===== src/rtl/fpdiv_round.sv =====
// fpdiv_round: normalizes, rounds (RNE/RZ) and packs the FP32 divider quotient in a 2-stage valid/ready pipe
module fpdiv_round #(
    parameter logic [31:0] NAN_VAL = 32'h7FC00000,
    parameter int          EXP_W   = 10
) (
    input  logic             clk,
    input  logic             reset,
    input  logic             in_valid,
    output logic             in_ready,
    input  logic             round_mode,
    input  logic             q_sign,
    input  logic [EXP_W-1:0] q_exp,
    input  logic [25:0]      q_mant,
    input  logic             rem_zero,
    input  logic             rem_sign,
    input  logic [1:0]       cls,
    output logic             out_valid,
    input  logic             out_ready,
    output logic [31:0]      quotient,
    output logic [2:0]       flags
);
    localparam logic signed [EXP_W:0] EMAX = (EXP_W+1)'(255);
    localparam logic signed [EXP_W:0] EMIN = '0;

    logic s1_valid, s2_valid, s1_en, s2_en;
    logic s1_sign, s1_rz, s1_g, s1_sticky;
    logic [1:0] s1_cls;
    logic [22:0] s1_frac;
    logic signed [EXP_W:0] s1_exp;

    logic [25:0] q_adj;
    logic sticky0, n_g, n_sticky;
    logic [22:0] n_frac;
    logic signed [EXP_W:0] n_exp;

    logic inc, ovf, unf;
    logic [23:0] sum;
    logic signed [EXP_W:0] exp_r;
    logic [31:0] n_q;
    logic [2:0] n_f;

    assign s2_en     = !s2_valid || out_ready;
    assign s1_en     = !s1_valid || s2_en;
    assign in_ready  = s1_en;
    assign out_valid = s2_valid;

    // Undo a quotient overestimate, then align to a 1.f significand with guard and sticky
    always_comb begin
        q_adj    = q_mant - {25'b0, rem_sign};
        sticky0  = rem_sign | !rem_zero;
        n_frac   = q_adj[25] ? q_adj[24:2] : q_adj[23:1];
        n_g      = q_adj[25] ? q_adj[1] : q_adj[0];
        n_sticky = sticky0 | (q_adj[25] & q_adj[0]);
        n_exp    = {q_exp[EXP_W-1], q_exp} - {{EXP_W{1'b0}}, !q_adj[25]};
    end

    // Stage 1 register: normalized fields plus pass-through sign/class/mode
    always_ff @(posedge clk) begin
        if (reset) begin
            s1_valid <= 1'b0;
        end else if (s1_en) begin
            s1_valid  <= in_valid;
            s1_sign   <= q_sign;
            s1_rz     <= round_mode;
            s1_cls    <= cls;
            s1_exp    <= n_exp;
            s1_frac   <= n_frac;
            s1_g      <= n_g;
            s1_sticky <= n_sticky;
        end
    end

    // Round, detect range limits and pick the packed result; special classes override everything
    always_comb begin
        inc   = !s1_rz & s1_g & (s1_sticky | s1_frac[0]);
        sum   = {1'b0, s1_frac} + {23'b0, inc};
        exp_r = s1_exp + {{EXP_W{1'b0}}, sum[23]};
        ovf   = exp_r >= EMAX;
        unf   = exp_r <= EMIN;
        n_q   = s1_cls == 2'b01 ? {s1_sign, 31'h0} :
                s1_cls == 2'b10 ? {s1_sign, 8'hFF, 23'h0} :
                s1_cls == 2'b11 ? NAN_VAL :
                ovf ? (s1_rz ? {s1_sign, 31'h7F7FFFFF} : {s1_sign, 8'hFF, 23'h0}) :
                unf ? {s1_sign, 31'h0} :
                {s1_sign, exp_r[7:0], sum[22:0]};
        n_f   = s1_cls != 2'b00 ? 3'b000 :
                ovf ? 3'b101 :
                unf ? 3'b011 :
                {2'b00, s1_g | s1_sticky};
    end

    // Stage 2 register: output is held while the consumer stalls
    always_ff @(posedge clk) begin
        if (reset) begin
            s2_valid <= 1'b0;
            quotient <= '0;
            flags    <= '0;
        end else if (s2_en) begin
            s2_valid <= s1_valid;
            if (s1_valid) begin
                quotient <= n_q;
                flags    <= n_f;
            end
        end
    end
endmodule


===== config.mk =====
export PLATFORM = ihp-sg13g2
export DESIGN_NAME = fpdiv_round
export DESIGN_NICKNAME = d
export VERILOG_FILES = /design/src/rtl/fpdiv_round.sv
export SDC_FILE = /design/constraint.sdc
export NUM_CORES = 1
export LEC_CHECK = 0
export ABC_AREA = 1
export BUFFER_PORTS_ARGS = -buffer_cell sg13g2_buf_2
export CAP_MARGIN = 20
export CORE_UTILIZATION = 64
export CTS_BUF_LIST = sg13g2_buf_8
export DETAILED_ROUTE_END_ITERATION = 10
export GPL_ROUTABILITY_DRIVEN = 0
export GPL_TIMING_DRIVEN = 1
export MAX_ROUTING_LAYER = Metal4
export PLACE_DENSITY = 0.9
export SYNTH_ARGS = -nofsm -noshare
export SYNTH_HDL_FRONTEND = slang
export SYNTH_SLANG_ARGS = --single-unit

===== constraint.sdc =====
create_clock -name clk -period 9 [get_ports clk]
set_input_delay 2.25 -clock clk [delete_from_list [all_inputs] [get_ports clk]]
set_output_delay 2.25 -clock clk [all_outputs]
set_load 0.005 [all_outputs]

After elaboration in Yosys (flattened, before gate mapping). Cells that the tools add are included.

Bitwise gates (word level): 8. Reductions and logical operators: 10. Equal/unequal tests: 3. Add/subtract/negate cells: 4. Magnitude comparators: 2. Muxes and demuxes: 11.

Operators with widths (count): two-way mux 32 bit (3); two-way mux 31 bit (2); subtractor 26 x 1 -> 26 bit (1); adder 23 x 1 -> 24 bit (1); two-way mux 24 bit (1); two-way mux 23 bit (1); adder 11 x 1 -> 11 bit (1); >= comparator 11 x 9 -> 1 bit, second input constant (1); less-or-equal comparator 11 x 1 -> 1 bit, second input constant (1); subtractor 10 x 2 -> 11 bit (1); two-way mux 3 bit (2); logical NOT 1 bit (5); equality test 2 bit, second input constant (2); bitwise OR 1 bit (4); AND reduction 2 bit (2); bitwise AND 1 bit (3); equality test 2 x 1 -> 1 bit, second input constant (1); logical OR 1 bit (2); two-way mux 2 bit (1); nonzero test 2 bit (1); two-way mux 1 bit (1); NOT 1 bit (1).

Word-level logic and storage cells: 49. Output and inout bits: 37. Bits in registers: 77.

Longest topological paths before layout.
Depth in word-level cells: 11. Depth in mapped cells: 26.

Worst setup path before layout. No wires, ideal clock.

Kind: in2reg. Start: input port rem_sign. End: register s1_exp[9]. Stages on the path: 26. Arrival time: 4.980 ns. Setup time: 0.118 ns. Required time: 8.882 ns. Slack: 3.902 ns. Path through: inv_2 -> nor3_2 -> nand2_1 -> nor2_1 -> nand2_1 -> nor2_2 -> nand2_2 -> nor2_2 -> nand4_1 -> nor3_2 -> nand4_1 -> nor2_1 -> nand2_2 -> nor2_2 -> nand3_1 -> nor3_2 -> nand2_1 -> nand2_1 -> nand3_1 -> nor3_2 -> nand4_1 -> nor3_2 -> nand2_1 -> nand2b_1 -> nand3_1 -> nand2_1.

Word-level cells in the longest chain between the ends: 3.

Ends and longest elaborated chain: from (decl) (line 15) `input logic rem_sign,`; subtractor 26 x 1 -> 26 bit (line 49) `q_adj = q_mant - {25'b0, rem_sign};`; logical NOT 1 bit (line 54) `n_exp = {q_exp[EXP_W-1], q_exp} - {{EXP_W{1'b0}}, !q_adj[25]};`; subtractor 10 x 2 -> 11 bit (line 54); to (signal assigned) (line 66) `s1_exp <= n_exp;`; to (decl) (line 29) `logic signed [EXP_W:0] s1_exp;`.

No other way between the ends. A chain may end at the register's enable or synchronous reset.

Worst setup path after layout.
Start: input port q_mant[0]. End: register s1_exp[9].

Word-level cells in the longest chain between the ends: 3.

Ends and longest elaborated chain: from (decl) (line 13) `input logic [25:0] q_mant,`; subtractor 26 x 1 -> 26 bit (line 49); logical NOT 1 bit (line 54); subtractor 10 x 2 -> 11 bit (line 54).

No other way between the ends.

==> flow_summary.toml <==
[power_and_ir_drop]
power_mw = 0.826
power_density_nw_per_um2 = 78.4
irDropWorstVdd_uv = 1500
power.leakage_nw = 235

[sta]
slew_viol_final = 0
tns_ns = 0
grt_setup_unrepaired = "no"
skew_ns = 0.00312
tightest_slew_ns = 0.451
fmax_ghz = 0.181
drv_fanout = 1
hold_violations = 0
timing.final.crit_period_ns = 5.51
whs_ns = 0.303
setup_violations = 0
period_share = 0.613
max-slew-margin-rel = 0.820

[clock_tree]
path_clk_slew_ns = 0.03
clkLatencyLatePin_ns = 0.22
clock_path_buffers = 2
h-tree-depth = 4
cts_root_buffer = "buf_8"
cts_sinks = 77
cts_setup_buffers = 0
cts-resized-gates = 0
ctsHoldBuffers = 0
numCtsBuffers = 17
cts_tree = "built"

[outcome]
violations = "fanout limit"
status = "finished with violations"

[floorplan]
rows = 30
dieArea_um2 = 23300
die_h_um = 153
fp.dieW_um = 153
start_util = 0.667
tap_cells = 0
core_area_um2 = 13300
io_pins = 83

[route]
postRouteAntennaNets = 0
dr_wl_metal4_um = 586
route.vias.total = 4621
avgViaCountPerCell = 5.55
routed_wl_um = 16500
wl_metal2_um = 8500
drc = 0
metal3WireLength_um = 7450
drt_iter0_drc = 210
drt-pass1-iter-count = 4
top_layer = "Metal4"
wl_per_cell_um = 19.9

[cells_and_area]
area_delta_synth_final_pct = 18.9
antenna_cells = 0
fill_cells = 567
fin_nets = 878
drive_above_1_share = 0.167

[global_route]
antenna_found_initial = 0
overflow = 0
grt_pass1_wl_um = 27200
grt_pass1_vias = 4689
grt_util_all_layers = 0.138
grt_max_degree = 17

[placed_design]
port_buffers = 82
hpwl_um = 13400

[yosys]
synthXorXnorAreaFrac = 0.0573
yosys.area_share.simple = 0.290
ys_seq_area_frac = 0.426
synthCells = 647
synth_comb_area_leader = "simple AND/OR/NAND/NOR gates"
avgSynthCellArea_um2 = 13.7
synth.cell_area_um2 = 8860
synth_cell_type_count = 30
synth-compound-area-share = 0.138
yosys_most_used_dff = "dfrbpq_1"
yosysWarnings = 1
ys_ff_latch = 77
synth.mux.area_fraction = 0.00819

[critical_path]
endpoint_kind = "register"
cp.arrival_ns = 5.62
startpoint_type = "input port"
cp_max_fo = 5
criticalPathCategory = "in2reg"
critPathRequiredTime_ns = 9.10

[min_path]
hp-class = "reg2reg"

[flow_run]
maxCapViolations = 0
## layer usage
| metal | global-route usage | vias up |
|---|---|---|
| Metal1 | - | 2474 |
| Metal2 | 0.254 | 2031 |
| Metal3 | 0.154 | 116 |
| Metal4 | 0.00137 | 0 |
| Metal5 | - | - |
## report_power, final
part           switching [mW]  internal, mW
clock network          0.0881         0.138
logic                  0.0625        0.0372
registers              0.0109         0.489
total                   0.161         0.665
## cell families (layout without fill, tap and decap cells)
group,after synthesis,after routing
xor gates and xnor gates,35,35
other,1,77
AOI/OAI and AO/OA,130,130
buffers and inverters,100,210
DFF,77,77
and+or+nand+nor,300,300
muxes,4,4
## sequential cells by signal, indices dropped and copies added, names as in the netlist
name and cells:
s1_sign 1, s1_frac 23, s1_rz 1, flags 3, s1_cls 2, s1_valid 1, s1_exp 11, s1_sticky 1
out_valid 1, quotient 32, s1_g 1
## layout make-up
cell class	instances	area, um2	area share
clock buffers	17	401	0.0380
clock inverters	3	16.3	0.00155
flip-flops and latches	77	3770	0.358
multi-input cells	469	4370	0.415
tie cells	77	559	0.0530
inverters	66	368	0.0349
repair buffers	124	1050	0.0995
## placed cells by master, fill, tap and decap left out, types with 8 or more instances in the layout
cell type / n
dfrbpq_1: 77
buf_1: 42
inv_1: 66
nor2_1: 32
nand3_1: 16
nand2_1: 159
o21ai_1: 47
nor3_2: 11
tiehi: 77
a22oi_1: 14
buf_8: 17
a21oi_1: 66
nand2_2: 19
xor2_1: 8
xnor2_1: 27
buf_2: 82
nand4_1: 33
nor2b_1: 9
## worst max-delay path: stages
cell      delay [ns]
buf_2           0.08
nor3_2          0.14
nand2_1         0.11
nor2_1          0.11
nand2_1         0.11
nor2_2          0.09
nand2_2         0.09
nor2_2          0.09
nand4_1         0.24
nor3_2          0.20
nand4_1         0.21
nor2_1          0.17
nand2_2         0.09
nor2_2          0.08
nand3_1         0.19
nor3_2          0.14
nand2_1         0.07
nand2_1         0.05
nand3_1         0.15
nor3_2          0.17
nand4_1         0.28
nor3_2          0.21
nand2_1         0.08
nand2b_1        0.06
nand3_1         0.07
nand2_1         0.05
## cell usage after synthesis (all sizes together) (2+ instances only)
library cell	n	area [um2]
nand2b	6	54.4
dfrbpq	77	3770
buf	34	339
and2	6	54.4
nor3	14	207
a21oi	69	642
o21ai	47	426
nor4	2	32.7
nor2	35	265
inv	66	368
nand4	33	359
xnor2	27	392
nand2	178	1360
nand3	16	145
nor2b	9	81.6
a22oi	14	152
xor2	8	116
mux2	4	72.6
## final timing paths
kind                     start            to  slack, ns  cells after the start
setup reg to reg         s1_rz   quotient[5]       4.75                     22
hold reg to reg   quotient[11]  quotient[11]       0.30                      2
setup / recovery     q_mant[0]     s1_exp[9]       3.49                     26
hold / removal    quotient[11]  quotient[11]       0.30                      2
## metrics by stage
step,worst slack (ns),instance area (um2),utilization,std cells
2_1_floorplan,3.90,9410,-,723
3_5_place_dp,3.29,10100,0.762,813
6_report,3.49,10500,0.794,833
4_1_cts,3.53,10500,0.794,833
3_3_place_gp,3.57,10100,0.762,813
5_1_grt,3.09,10500,0.794,833
(Power assumes the default switching activity.)
